--- config.mk ---
export PLATFORM = ihp-sg13g2
export DESIGN_NAME = traffic_light_monitor
export DESIGN_NICKNAME = d
export VERILOG_FILES = /design/src/rtl/traffic_light_pkg.sv /design/src/rtl/tl_phase_counter.sv /design/src/rtl/traffic_light_monitor.sv
export SDC_FILE = /design/constraint.sdc
export NUM_CORES = 1
export LEC_CHECK = 0
export ABC_AREA = 1
export ABC_CLOCK_PERIOD_IN_PS = 3300
export BUFFER_PORTS_ARGS = -buffer_cell sg13g2_buf_2
export CAP_MARGIN = 0
export CORE_MARGIN = 35
export CORE_UTILIZATION = 45
export CTS_CLUSTER_DIAMETER = 200
export CTS_CLUSTER_SIZE = 4
export DETAILED_ROUTE_END_ITERATION = 10
export PLACE_DENSITY = 0.68
export SLEW_MARGIN = 15
export SYNTH_ARGS = -nofsm -noshare
export SYNTH_HDL_FRONTEND = slang
export SYNTH_SLANG_ARGS = --single-unit
--- constraint.sdc ---
create_clock -name clk -period 3.3 [get_ports clk]
set_input_delay 0 -clock clk [delete_from_list [all_inputs] [get_ports clk]]
set_output_delay 0 -clock clk [all_outputs]
set_load 0.01 [all_outputs]
--- src/rtl/traffic_light_pkg.sv ---
// Shared encodings for the traffic light monitor: lights bus values, tracked phases, error codes.
// Pure definitions and combinational helpers; no state, no latency, no flow control.
package traffic_light_pkg;

    localparam logic [2:0] LT_RED    = 3'b100;
    localparam logic [2:0] LT_YELLOW = 3'b010;
    localparam logic [2:0] LT_GREEN  = 3'b001;

    typedef enum logic [1:0] {
        PH_SYNC   = 2'd0,
        PH_RED    = 2'd1,
        PH_GREEN  = 2'd2,
        PH_YELLOW = 2'd3
    } phase_e;

    localparam logic [2:0] ERR_NONE    = 3'd0;
    localparam logic [2:0] ERR_ILLEGAL = 3'd1;
    localparam logic [2:0] ERR_ORDER   = 3'd2;
    localparam logic [2:0] ERR_SHORT   = 3'd3;
    localparam logic [2:0] ERR_LONG    = 3'd4;

    function automatic phase_e next_phase(input phase_e cur);
        case (cur)
            PH_RED:    next_phase = PH_GREEN;
            PH_GREEN:  next_phase = PH_YELLOW;
            PH_YELLOW: next_phase = PH_RED;
            default:   next_phase = PH_SYNC;
        endcase
    endfunction

    // Non-one-hot values (including 000) map to SYNC, which doubles as "illegal".
    function automatic phase_e lights_to_phase(input logic [2:0] l);
        case (l)
            LT_RED:    lights_to_phase = PH_RED;
            LT_GREEN:  lights_to_phase = PH_GREEN;
            LT_YELLOW: lights_to_phase = PH_YELLOW;
            default:   lights_to_phase = PH_SYNC;
        endcase
    endfunction

endpackage

--- src/rtl/tl_phase_counter.sv ---
// Saturating phase-length counter with clear/load-1 and MIN/MAX compare flags.
// Count updates one cycle after a command; compare flags are combinational on the held count.
module tl_phase_counter #(
    parameter int LEN_W = 16
) (
    input  logic             clk,
    input  logic             reset,
    input  logic             i_clr,
    input  logic             i_load1,
    input  logic             i_inc,
    input  logic [LEN_W-1:0] i_min,
    input  logic [LEN_W-1:0] i_max,
    output logic [LEN_W-1:0] o_len,
    output logic             o_short,
    output logic             o_long_hit
);

    logic [LEN_W-1:0] r_len;

    always_ff @(posedge clk) begin
        if (reset || i_clr) begin
            r_len <= '0;
        end else if (i_load1) begin
            r_len <= LEN_W'(1);
        end else if (i_inc && (r_len != '1)) begin
            r_len <= r_len + LEN_W'(1);
        end
    end

    assign o_len      = r_len;
    assign o_short    = (r_len < i_min);
    // Another sample of the same phase will take the length to MAX+1.
    assign o_long_hit = (r_len == i_max);

endmodule

--- src/rtl/traffic_light_monitor.sv ---
// Passive checker of the RED->GREEN->YELLOW light sequence and per-phase lengths.
// All outputs registered (decision on the sample at edge N visible after edge N); never stalls the bus.
module traffic_light_monitor
    import traffic_light_pkg::*;
#(
    parameter int RED_MIN   = 5,
    parameter int RED_MAX   = 20,
    parameter int GREEN_MIN = 5,
    parameter int GREEN_MAX = 20,
    parameter int YEL_MIN   = 2,
    parameter int YEL_MAX   = 10,
    parameter int LEN_W     = 16,
    parameter int CYC_W     = 16
) (
    input  logic             clk,
    input  logic             reset,
    input  logic [2:0]       lights,
    output logic [1:0]       phase,
    output logic             phase_done,
    output logic [LEN_W-1:0] phase_len,
    output logic             err_pulse,
    output logic [2:0]       err_code,
    output logic [2:0]       first_err,
    output logic [7:0]       err_count,
    output logic [CYC_W-1:0] cycle_count
);

    phase_e           r_phase;
    logic             r_chk;
    logic             r_long_flag;
    logic             r_phase_done;
    logic [LEN_W-1:0] r_phase_len;
    logic             r_err_pulse;
    logic [2:0]       r_err_code;
    logic [2:0]       r_first_err;
    logic [7:0]       r_err_count;
    logic [CYC_W-1:0] r_cycle_count;

    phase_e           w_obs;
    phase_e           w_phase_n;
    logic             w_chk_n;
    logic             w_long_flag_n;
    logic [2:0]       w_err;
    logic             w_done;
    logic             w_clr;
    logic             w_load1;
    logic             w_inc;
    logic             w_cyc_inc;
    logic [LEN_W-1:0] w_min;
    logic [LEN_W-1:0] w_max;
    logic [LEN_W-1:0] w_len;
    logic             w_short;
    logic             w_long_hit;

    tl_phase_counter #(.LEN_W(LEN_W)) u_cnt (
        .clk        (clk),
        .reset      (reset),
        .i_clr      (w_clr),
        .i_load1    (w_load1),
        .i_inc      (w_inc),
        .i_min      (w_min),
        .i_max      (w_max),
        .o_len      (w_len),
        .o_short    (w_short),
        .o_long_hit (w_long_hit)
    );

    assign w_obs = lights_to_phase(lights);

    always_comb begin
        w_min = '0;
        w_max = '1;
        case (r_phase)
            PH_RED:    begin w_min = LEN_W'(RED_MIN);   w_max = LEN_W'(RED_MAX);   end
            PH_GREEN:  begin w_min = LEN_W'(GREEN_MIN); w_max = LEN_W'(GREEN_MAX); end
            PH_YELLOW: begin w_min = LEN_W'(YEL_MIN);   w_max = LEN_W'(YEL_MAX);   end
            default:   ;
        endcase
    end

    always_comb begin
        w_phase_n     = r_phase;
        w_chk_n       = r_chk;
        w_long_flag_n = r_long_flag;
        w_err         = ERR_NONE;
        w_done        = 1'b0;
        w_clr         = 1'b0;
        w_load1       = 1'b0;
        w_inc         = 1'b0;
        w_cyc_inc     = 1'b0;
        if (r_phase == PH_SYNC) begin
            if (w_obs != PH_SYNC) begin
                // First phase may be partial, so it is tracked but not timed.
                w_phase_n     = w_obs;
                w_chk_n       = 1'b0;
                w_long_flag_n = 1'b0;
                w_load1       = 1'b1;
            end else begin
                w_err = ERR_ILLEGAL;
            end
        end else if (w_obs == PH_SYNC) begin
            w_done    = 1'b1;
            w_err     = ERR_ILLEGAL;
            w_phase_n = PH_SYNC;
            w_clr     = 1'b1;
        end else if (w_obs == r_phase) begin
            w_inc = 1'b1;
            if (r_chk && w_long_hit && !r_long_flag) begin
                w_err         = ERR_LONG;
                w_long_flag_n = 1'b1;
            end
        end else begin
            w_done        = 1'b1;
            w_phase_n     = w_obs;
            w_chk_n       = 1'b1;
            w_long_flag_n = 1'b0;
            w_load1       = 1'b1;
            if (w_obs == next_phase(r_phase)) begin
                if (r_chk && w_short) begin
                    w_err = ERR_SHORT;
                end
                w_cyc_inc = (r_phase == PH_YELLOW);
            end else begin
                w_err = ERR_ORDER;
            end
        end
    end

    always_ff @(posedge clk) begin
        if (reset) begin
            r_phase       <= PH_SYNC;
            r_chk         <= 1'b0;
            r_long_flag   <= 1'b0;
            r_phase_done  <= 1'b0;
            r_phase_len   <= '0;
            r_err_pulse   <= 1'b0;
            r_err_code    <= ERR_NONE;
            r_first_err   <= ERR_NONE;
            r_err_count   <= '0;
            r_cycle_count <= '0;
        end else begin
            r_phase      <= w_phase_n;
            r_chk        <= w_chk_n;
            r_long_flag  <= w_long_flag_n;
            r_phase_done <= w_done;
            if (w_done) begin
                r_phase_len <= w_len;
            end
            r_err_pulse <= (w_err != ERR_NONE);
            if (w_err != ERR_NONE) begin
                r_err_code <= w_err;
                if (r_first_err == ERR_NONE) begin
                    r_first_err <= w_err;
                end
                if (r_err_count != 8'hFF) begin
                    r_err_count <= r_err_count + 8'd1;
                end
            end
            if (w_cyc_inc) begin
                r_cycle_count <= r_cycle_count + CYC_W'(1);
            end
        end
    end

    assign phase       = r_phase;
    assign phase_done  = r_phase_done;
    assign phase_len   = r_phase_len;
    assign err_pulse   = r_err_pulse;
    assign err_code    = r_err_code;
    assign first_err   = r_first_err;
    assign err_count   = r_err_count;
    assign cycle_count = r_cycle_count;

endmodule

==> impl_metrics.yaml, run 1 <==
layout:
  area_delta_synth_final_pct: 24.9
  layout_commonest_cell: "inv_1"
  postLayoutCellArea_um2: 7870
  diodes: 0
  drive_gt1_share_pct: 16.2
  final_cell_mix: "72 x inv_1, 68 x dfrbpq_1, 68 x tiehi, 54 x buf_2, 51 x nor2_1"
  final_util_pct: 58.7
  fin_nets: 577
  instances_no_fill: 582
critical_path:
  path_class: "primary input to flop"
  critPathLaunchType: "primary input"
  worstPathMaxFanout: 6
  required_ns: 3.50
  cp_data_arrival_time_ns: 2.26
  endpoint_kind: "flop"
  r2r.worst_path.cells: 10
synth:
  avgSynthCellArea_um2: 15.0
  syn_area_um2: 6300
  netlist_instances: 421
  synth_area_leaders: "dfrbpq_1 53%, a21oi_1 6.9%, nor2_1 5.9%, nand2_1 5.4%, inv_1 5.2%"
  yosys.area.top_type_share_pct: 52.9
  ys_ff_latch: 68
  ys_types: 27
  yosysWarnings: 1
  seq_area_frac_synth_pct: 52.9
  synth_top_cell_by_area: "dfrbpq_1"
timing:
  drv_fanout: 1
  fin_setup_tns_ns: 0
  holdWs_ns: 0.215
  finalSetupViolations: 0
  rsz0062_at_grt: "false"
  hold_viol_final: 0
  maxSlewHeadroom_pct: 89.4
  min_period_ns: 2.06
  slew_viol_final: 0
  timing.fmax_mhz: 486
  period_share_pct: 62.3
  tightest_slew_ns: 0.266
  skew_ns: 0.00401
  setup_slack_ns: 1.24
clocking:
  insertion_delay_ns: 0.33
  clockRootBuffer: "buf_4"
  htree_levels: 4
  cts.clk_slew.worst_paths_ns: 0.03
  cts_buffer_depth: 2
  numCtsBuffers: 17
  cts.sinks: 68
  cts_tree: "done"
drt:
  ant_nets: 0
  wl_per_cell_um: 20.1
  drt_iter0_drc: 105
  metal2_length_um: 6110
  drc: 0
  route.metal3.wl_um: 5320
  dr.pass1.iters: 4
  wl_metal4_um: 209
  wirelength_um: 11700
  vias_per_cell: 5.08
  vias: 2956
global_routing:
  antenna_found_initial: 0
  grt_overflow: 0
  grt_pass1_vias: 2982
  grtUsageTotal_pct: 4.50
  grt_first_pass_wirelength_um: 18600
  grt_max_degree: 17
die:
  die_area_um2: 35500
  row_count: 30
  pin_count: 55
  core_area_um2: 13400
  die_h_um: 188
  start_util_pct: 47.0
  taps: 0
  die_w_um: 188
power:
  intPower_mw: 1.57
  leakagePower_nw: 378
  total_power_mw: 1.89
  pwr-share-clk_pct: 32.1
  seqPwrFrac_pct: 61.5
  power_density_nw_per_um2: 241
  combPwrFrac_pct: 6.5
  ir_drop_mv: 4.81
  switching_share_pct: 17.0
  p_sw_mw: 0.321
hold_path:
  hold_path_depth: 7
  hold_class: "primary input to flop"
place:
  placed_area_um2: 7290
  dp_cells: 546
  portBuffers: 54
  gp_congestion: 0.518
  hpwl_um: 9350
  dp_slack_ns: 1.56
outcome:
  violations: "max-fanout violations"
  outcome: "complete, but fails checks"
job:
  cap_violations: 0
[repair_timing]
| action | CTS | global route |
|---|---|---|
| setup buffers | 0 | 0 |
| endpoints found under the hold margin | 12 | 0 |
| hold buffers | 7 | 0 |
| gates resized for setup | 0 | 0 |
[layout make-up]
type                            instances  area [µm²]
Fill cell                             763        5520
Sequential cell                        68        3330
Multi-Input combinational cell        277        2510
Timing Repair Buffer                   76         713
Tie cell                               68         494
Clock buffer                           17         392
Inverter                               64         363
Clock inverter                         12        65.3
[cell usage after synthesis]
| master | instances |
|---|---|
| nand3_1 | 23 |
| and2_1 | 3 |
| buf_4 | 1 |
| nand2_1 | 47 |
| nor2_1 | 51 |
| inv_4 | 2 |
| nor3_1 | 33 |
| nand2b_2 | 1 |
| dfrbpq_1 | 68 |
| inv_2 | 2 |
| nor2b_1 | 7 |
| a21oi_1 | 48 |
| nand3b_1 | 3 |
| xnor2_1 | 9 |
| nor2_2 | 6 |
| nand2b_1 | 2 |
| nand2_2 | 7 |
| tiehi | 1 |
| nand4_1 | 6 |
| xor2_1 | 5 |
| buf_1 | 10 |
| and4_1 | 1 |
| nor4_2 | 1 |
| o21ai_1 | 20 |
| nor3_2 | 3 |
| a21oi_2 | 1 |
| inv_1 | 60 |
[cells by family after synthesis]
logic type	after synthesis	share of synthesized area, %
buf+inv	75	7.15
simple gates	194	26.6
flops	68	52.9
compound gates	69	10.0
other cells	1	0.115
xor+xnor	14	3.23
[registers in the layout, summed over array words and instances (netlist names), 2 cells and up]
signal	flops
cycle_count	16
err_code	3
err_count	8
first_err	3
phase	2
phase_len	16
u_cnt.o_len	16
[path summary, 6_finish.rpt]
check / start / endpoint / slack (ns)
worst max-delay path: lights[2] / err_count[1] / 1.24
worst min-delay path: lights[1] / cycle_count[8] / 0.22
worst max register to register: phase[1] / err_count[1] / 1.51
worst min register to register: phase_len[1] / phase_len[1] / 0.28
[power by group through the flow]
stage	clock network, mW	registers (mW)	logic, mW
6_report	0.607	1.16	0.122
5_1_grt	0.659	1.16	0.139
4_1_cts	0.628	1.16	0.123
3_5_place_dp	0	1.17	0.118
3_3_place_gp	0	1.17	0.117
2_1_floorplan	0	1.18	0.0702
[critical path: stages]
cell,delay (ns)
dlygate4sd3_1,0.36
buf_2,0.09
nand2_1,0.05
dlygate4sd3_1,0.38
nand3_1,0.19
nand2_1,0.17
nand2_1,0.08
a21oi_1,0.08
nand4_1,0.25
nand3_1,0.20
buf_1,0.16
nand2_2,0.12
nand2_1,0.06
a21oi_1,0.06
[metal layers]
metal / track usage [%] / vias up / share of wire [%]
Metal1: - / 1662 / -
Metal2: 10.7 / 1249 / 52
Metal4: 0 / 4 / 1.8
Metal3: 7.59 / 41 / 46
Metal5: 0 / - / 0.38
(Power assumes the default switching activity.)
==> inputs of run 2 (changes only) <==
Settings changed: ABC_CLOCK_PERIOD_IN_PS 3300 to 1800, PLACE_DENSITY 0.68 to 0.7.
Clock period 3.3 ns to 1.8 ns, I/O delays scaled along.
==> impl_metrics.yaml, run 2 (synthesis gave the netlist of run 1 again) <==
power:
  power_density_nw_per_um2: 442
  total_power_mw: 3.50
  ir_drop_mv: 4.68
  leakagePower_nw: 371
timing:
  setup_slack_ns: 0.170
  timing.fmax_mhz: 614
  slew_viol_final: 0
  period_share_pct: 90.5
  fin_setup_tns_ns: 0
  hold_viol_final: 0
  min_period_ns: 1.63
  rsz0062_at_grt: "false"
  maxSlewHeadroom_pct: 85.2
  holdWs_ns: 0.186
  tightest_slew_ns: 0.371
  skew_ns: 0.00381
  drv_fanout: 1
  finalSetupViolations: 0
clocking:
  htree_levels: 4
  cts.clk_slew.worst_paths_ns: 0.03
  cts_buffer_depth: 2
  cts.sinks: 68
  clockRootBuffer: "buf_4"
  insertion_delay_ns: 0.34
  numCtsBuffers: 17
  cts_tree: "done"
global_routing:
  antenna_found_initial: 0
  grtUsageTotal_pct: 4.71
  grt_max_degree: 17
  grt_overflow: 0
  grt_first_pass_wirelength_um: 19300
  grt_pass1_vias: 3050
layout:
  diodes: 0
  drive_gt1_share_pct: 16.5
  postLayoutCellArea_um2: 7920
  instances_no_fill: 588
  area_delta_synth_final_pct: 25.7
  layout_commonest_cell: "inv_1"
  final_util_pct: 59.1
  final_cell_mix: "72 x inv_1, 68 x dfrbpq_1, 68 x tiehi, 54 x buf_2, 51 x nor2_1"
  fin_nets: 583
place:
  gp_congestion: 0.527
  dp_cells: 550
  dp_slack_ns: 0.141
  placed_area_um2: 7320
  hpwl_um: 9690
  portBuffers: 54
critical_path:
  cp_data_arrival_time_ns: 1.83
  endpoint_kind: "flop"
  worstPathMaxFanout: 6
  max_stage_delay_ns: 0.26
  path_class: "flop to flop"
  crit_slowest_cell: "dfrbpq_1"
  cp-startpoint: "phase[1]"
  cp_cell_sequence: "nor2_2 -> inv_1 -> nand2_2 -> nand2_1 -> nand3_1 -> nor2_1 -> a21oi_2 -> nand3_1 -> buf_4 -> buf_1 -> nand3_1 -> a21oi_1"
  critPathLaunchType: "flop"
  r2r-start: "phase[1]"
  required_ns: 2.00
  cpMostUsedCell: "nand3_1"
outcome:
  outcome: "complete, but fails checks"
  violations: "max-fanout violations"
die:
  start_util_pct: 47.0
  taps: 0
  pin_count: 55
  row_count: 30
  die_w_um: 188
  core_area_um2: 13400
  die_area_um2: 35500
  die_h_um: 188
drt:
  drc: 0
  wl_per_cell_um: 20.9
  drt_iter0_drc: 95
  dr.pass1.iters: 4
  vias_per_cell: 5.19
  vias: 3054
  ant_nets: 0
  wirelength_um: 12300
hold_path:
  hold_class: "primary input to flop"
  min_from: "lights[1]"
job:
  cap_violations: 0
==> run 2: changes by cell type in the layout (fill, tap and decap cells not counted) <==
cell,delta
a21oi_2,+1
buf_4,+1
a21oi_1,-1
dlygate4sd3_1,-1
buf_1,+6
nand2_1,-1
nand2_2,+1
==> run 2: worst paths after layout <==
kind / to / slack (ns) / cells past startpoint
min: u_cnt.o_len[0] / 0.19 / 6
min reg2reg: phase_len[12] / 0.28 / 2
max reg2reg: err_count[5] / 0.17 / 12
max: err_count[5] / 0.17 / 12
==> run 2: power breakdown <==
part / total [mW] / switching, mW / internal [mW]
registers: 2.13 / 0.0232 / 2.11
clock network: 1.13 / 0.445 / 0.690
logic: 0.232 / 0.148 / 0.0842
==> run 2: worst max-delay path, delay by kind of cell, from the launching register on <==
| family | cells | cell delay (ns) |
|---|---|---|
| buffers and inverters | 3 | 0.37 |
| flip-flops | 1 | 0.26 |
| AO/OA/AOI/OAI | 2 | 0.21 |
| AND/OR/NAND/NOR | 7 | 0.67 |
==> run 2: cell type report <==
class,count,area [µm²]
Tie cell,68,494
Fill cell,767,5470
Clock inverter,12,65.3
Sequential cell,68,3330
Clock buffer,17,392
Multi-Input combinational cell,277,2520
Inverter,64,363
Timing Repair Buffer,82,755
==> run 2: metal layers <==
layer   vias up  GRT usage, %  part of all wire (%)  wire length (µm)
Metal1     1683             -                     -                 -
Metal2     1332          11.3                    53              6560
Metal3       39          7.80                    46              5620
Metal4        0        0.0604                   1.0               123
Metal5        -             0                     0                 0
==> run 2: repair_timing <==
| action | 4_1_cts | 5_1_grt |
|---|---|---|
| hold buffers | 6 | 0 |
| gates resized for setup | 0 | 2 |
| endpoints found under the setup margin | 0 | 6 |
| endpoints found under the hold margin | 15 | 0 |
| setup buffers | 0 | 3 |
==> inputs of run 3 (changes only) <==
Settings changed: CELL_PAD_IN_SITES_DETAIL_PLACEMENT set to 1, CELL_PAD_IN_SITES_GLOBAL_PLACEMENT set to 1, CORE_UTILIZATION 45 to 41, PLACE_DENSITY 0.7 to 0.79, SYNTH_HIERARCHICAL set to 1.
==> impl_metrics.yaml, run 3 <==
place:
  gp_congestion: 0.524
  dp_slack_ns: -0.0972
  hpwl_um: 12300
  portBuffers: 54
synth:
  seq_area_frac_synth_pct: 48.5
  ys_types: 33
  ys_top_cells_by_count: "77 x inv_1, 68 x dfrbpq_1, 55 x nor2_1, 51 x nand2_1, 44 x a21oi_1"
  yosysWarnings: 4
  synth_ff_type: "dfrbpq_1"
  avgSynthCellArea_um2: 14.3
  syn_area_um2: 6870
  synth.most_common_cell: "inv_1"
  ys_ff_latch: 68
  synth_area_leaders: "dfrbpq_1 48%, inv_1 6.1%, nor2_1 5.8%, a21oi_1 5.8%, nand2_1 5.4%"
  synth_top_cell_by_area: "dfrbpq_1"
  yosys.area.top_type_share_pct: 48.5
  netlist_instances: 482
global_routing:
  grt_pass1_vias: 3723
  grt_first_pass_wirelength_um: 24400
  antenna_found_initial: 0
  grtUsageTotal_pct: 5.31
  grt_max_degree: 17
  grt_overflow: 0
timing:
  slew_viol_final: 0
  skew_ns: 0.0134
  finalSetupViolations: 10
  maxSlewHeadroom_pct: 91.1
  tightest_slew_ns: 0.223
  min_period_ns: 1.91
  holdWs_ns: 0.288
  timing.fmax_mhz: 523
  period_share_pct: 106
  drv_fanout: 1
  setup_slack_ns: -0.113
  hold_viol_final: 0
  rsz0062_at_grt: "true"
hold_path:
  hold_class: "flop to flop"
drt:
  wl_per_cell_um: 23.0
  dr.pass1.iters: 4
  drt_iter0_drc: 165
  vias_per_cell: 5.04
  vias: 3506
  wirelength_um: 16000
  ant_nets: 0
  drc: 0
clocking:
  cts.clk_slew.worst_paths_ns: 0.03
  cts.sinks: 68
  insertion_delay_ns: 0.34
  cts_tree: "done"
  cts_buffer_depth: 2
  numCtsBuffers: 17
  clockRootBuffer: "buf_4"
  htree_levels: 4
die:
  taps: 0
  die_w_um: 199
  core_area_um2: 16100
  die_h_um: 199
  row_count: 33
  die_area_um2: 39800
  pin_count: 55
  start_util_pct: 42.7
layout:
  multi_input_area_um2: 3040
  area_delta_synth_final_pct: 29.8
  diodes: 0
  final_cell_mix: "85 x inv_1, 68 x tiehi, 66 x dfrbpq_1, 61 x buf_2, 52 x nor2_1"
  layout_commonest_cell: "inv_1"
  drive_gt1_share_pct: 20.3
  fin_nets: 690
  seq_area_um2: 3330
  fill_cells: 1192
critical_path:
  worstPathMaxFanout: 5
  critPathLaunchType: "flop"
  cp_data_arrival_time_ns: 2.13
  reg2reg_setup_slack_ns: -0.11
  path_class: "flop to flop"
  endpoint_kind: "flop"
  required_ns: 2.02
job:
  cap_violations: 0
power:
  leakagePower_nw: 410
  total_power_mw: 3.58
  ir_drop_mv: 7.28
  power_density_nw_per_um2: 402
outcome:
  violations: "max-fanout violations, negative setup slack"
  outcome: "complete, but fails checks"
run 3: area by class of cell:
class                           instances  area share, %
Tie cell                               92           7.49
Clock inverter                         12          0.732
Inverter                               83           5.31
Clock buffer                           17           4.39
Multi-Input combinational cell        318           34.1
Sequential cell                        68           37.4
Timing Repair Buffer                  105           10.6
run 3: through the flow:
stage / std cells / utilization [%] / TNS (ns) / cell area [µm²]
detailed placement: 652 / 50.9 / -0.600 / 8200
finish: 695 / 55.4 / -0.560 / 8920
global placement: 652 / 50.9 / -0.0333 / 8200
global route: 695 / 55.4 / -2.01 / 8920
CTS: 688 / 54.5 / -0.503 / 8770
floorplan: 571 / - / -0.867 / 7520
run 3: power breakdown:
part,internal [mW],switching [mW]
clock network,0.689,0.462
registers,2.11,0.0195
logic,0.115,0.191
total,2.91,0.672
run 3: cell families (layout without fill, tap and decap cells):
| kind of cell | after synthesis | count (layout) | share of synthesized area (%) |
|---|---|---|---|
| buffers and inverters | 93 | 217 | 8.08 |
| flip-flops | 68 | 68 | 48.5 |
| AO/OA/AOI/OAI | 81 | 81 | 11.1 |
| other | 3 | 92 | 0.317 |
| AND/OR/NAND/NOR | 217 | 217 | 27.8 |
| XOR/XNOR | 20 | 20 | 4.23 |
run 3: what timing repair did:
action | 4_1_cts | 5_1_grt
pin swaps | 2 | 13
setup buffers | 1 | 9
cloned | 0 | 0
hold buffers | 6 | 0
hold endpoints to repair | 6 | 0
endpoints found under the setup margin | 8 | 19
resized for setup | 2 | 25
run 3: per-layer routing:
metal	vias up	wire, µm	track usage [%]
Metal5	-	0	0
Metal2	1537	9550	14.3
Metal1	1924	-	-
Metal3	45	6180	7.64
Metal4	0	252	0
run 3: path summary, 6_finish.rpt:
path | from | endpoint | depth (start not counted)
max | phase[0] | err_count[1] | 27
min | phase_len[7] | phase_len[7] | 2
max reg2reg | phase[0] | err_count[1] | 27
min reg2reg | phase_len[7] | phase_len[7] | 2
run 3: critical path, stage by stage (launching register included):
cell and delay, ns:
dfrbpq_2 0.20, nor2_2 0.04, inv_2 0.03, nand2_2 0.06
inv_4 0.04, inv_2 0.04, nor2_2 0.05, a21oi_2 0.03
nand2_1 0.04, nand2_1 0.05, nand2_1 0.04, nand2_1 0.06
nand2_2 0.04, nand2_2 0.05, nand2_2 0.04, nand2_2 0.04
nand2_2 0.04, nand2_2 0.05, a21oi_2 0.07, nand2_2 0.05
nand2b_2 0.11, o21ai_1 0.14, inv_2 0.05, nand2_2 0.04
nand2_2 0.10, buf_1 0.10, o21ai_1 0.11, nor2_1 0.06
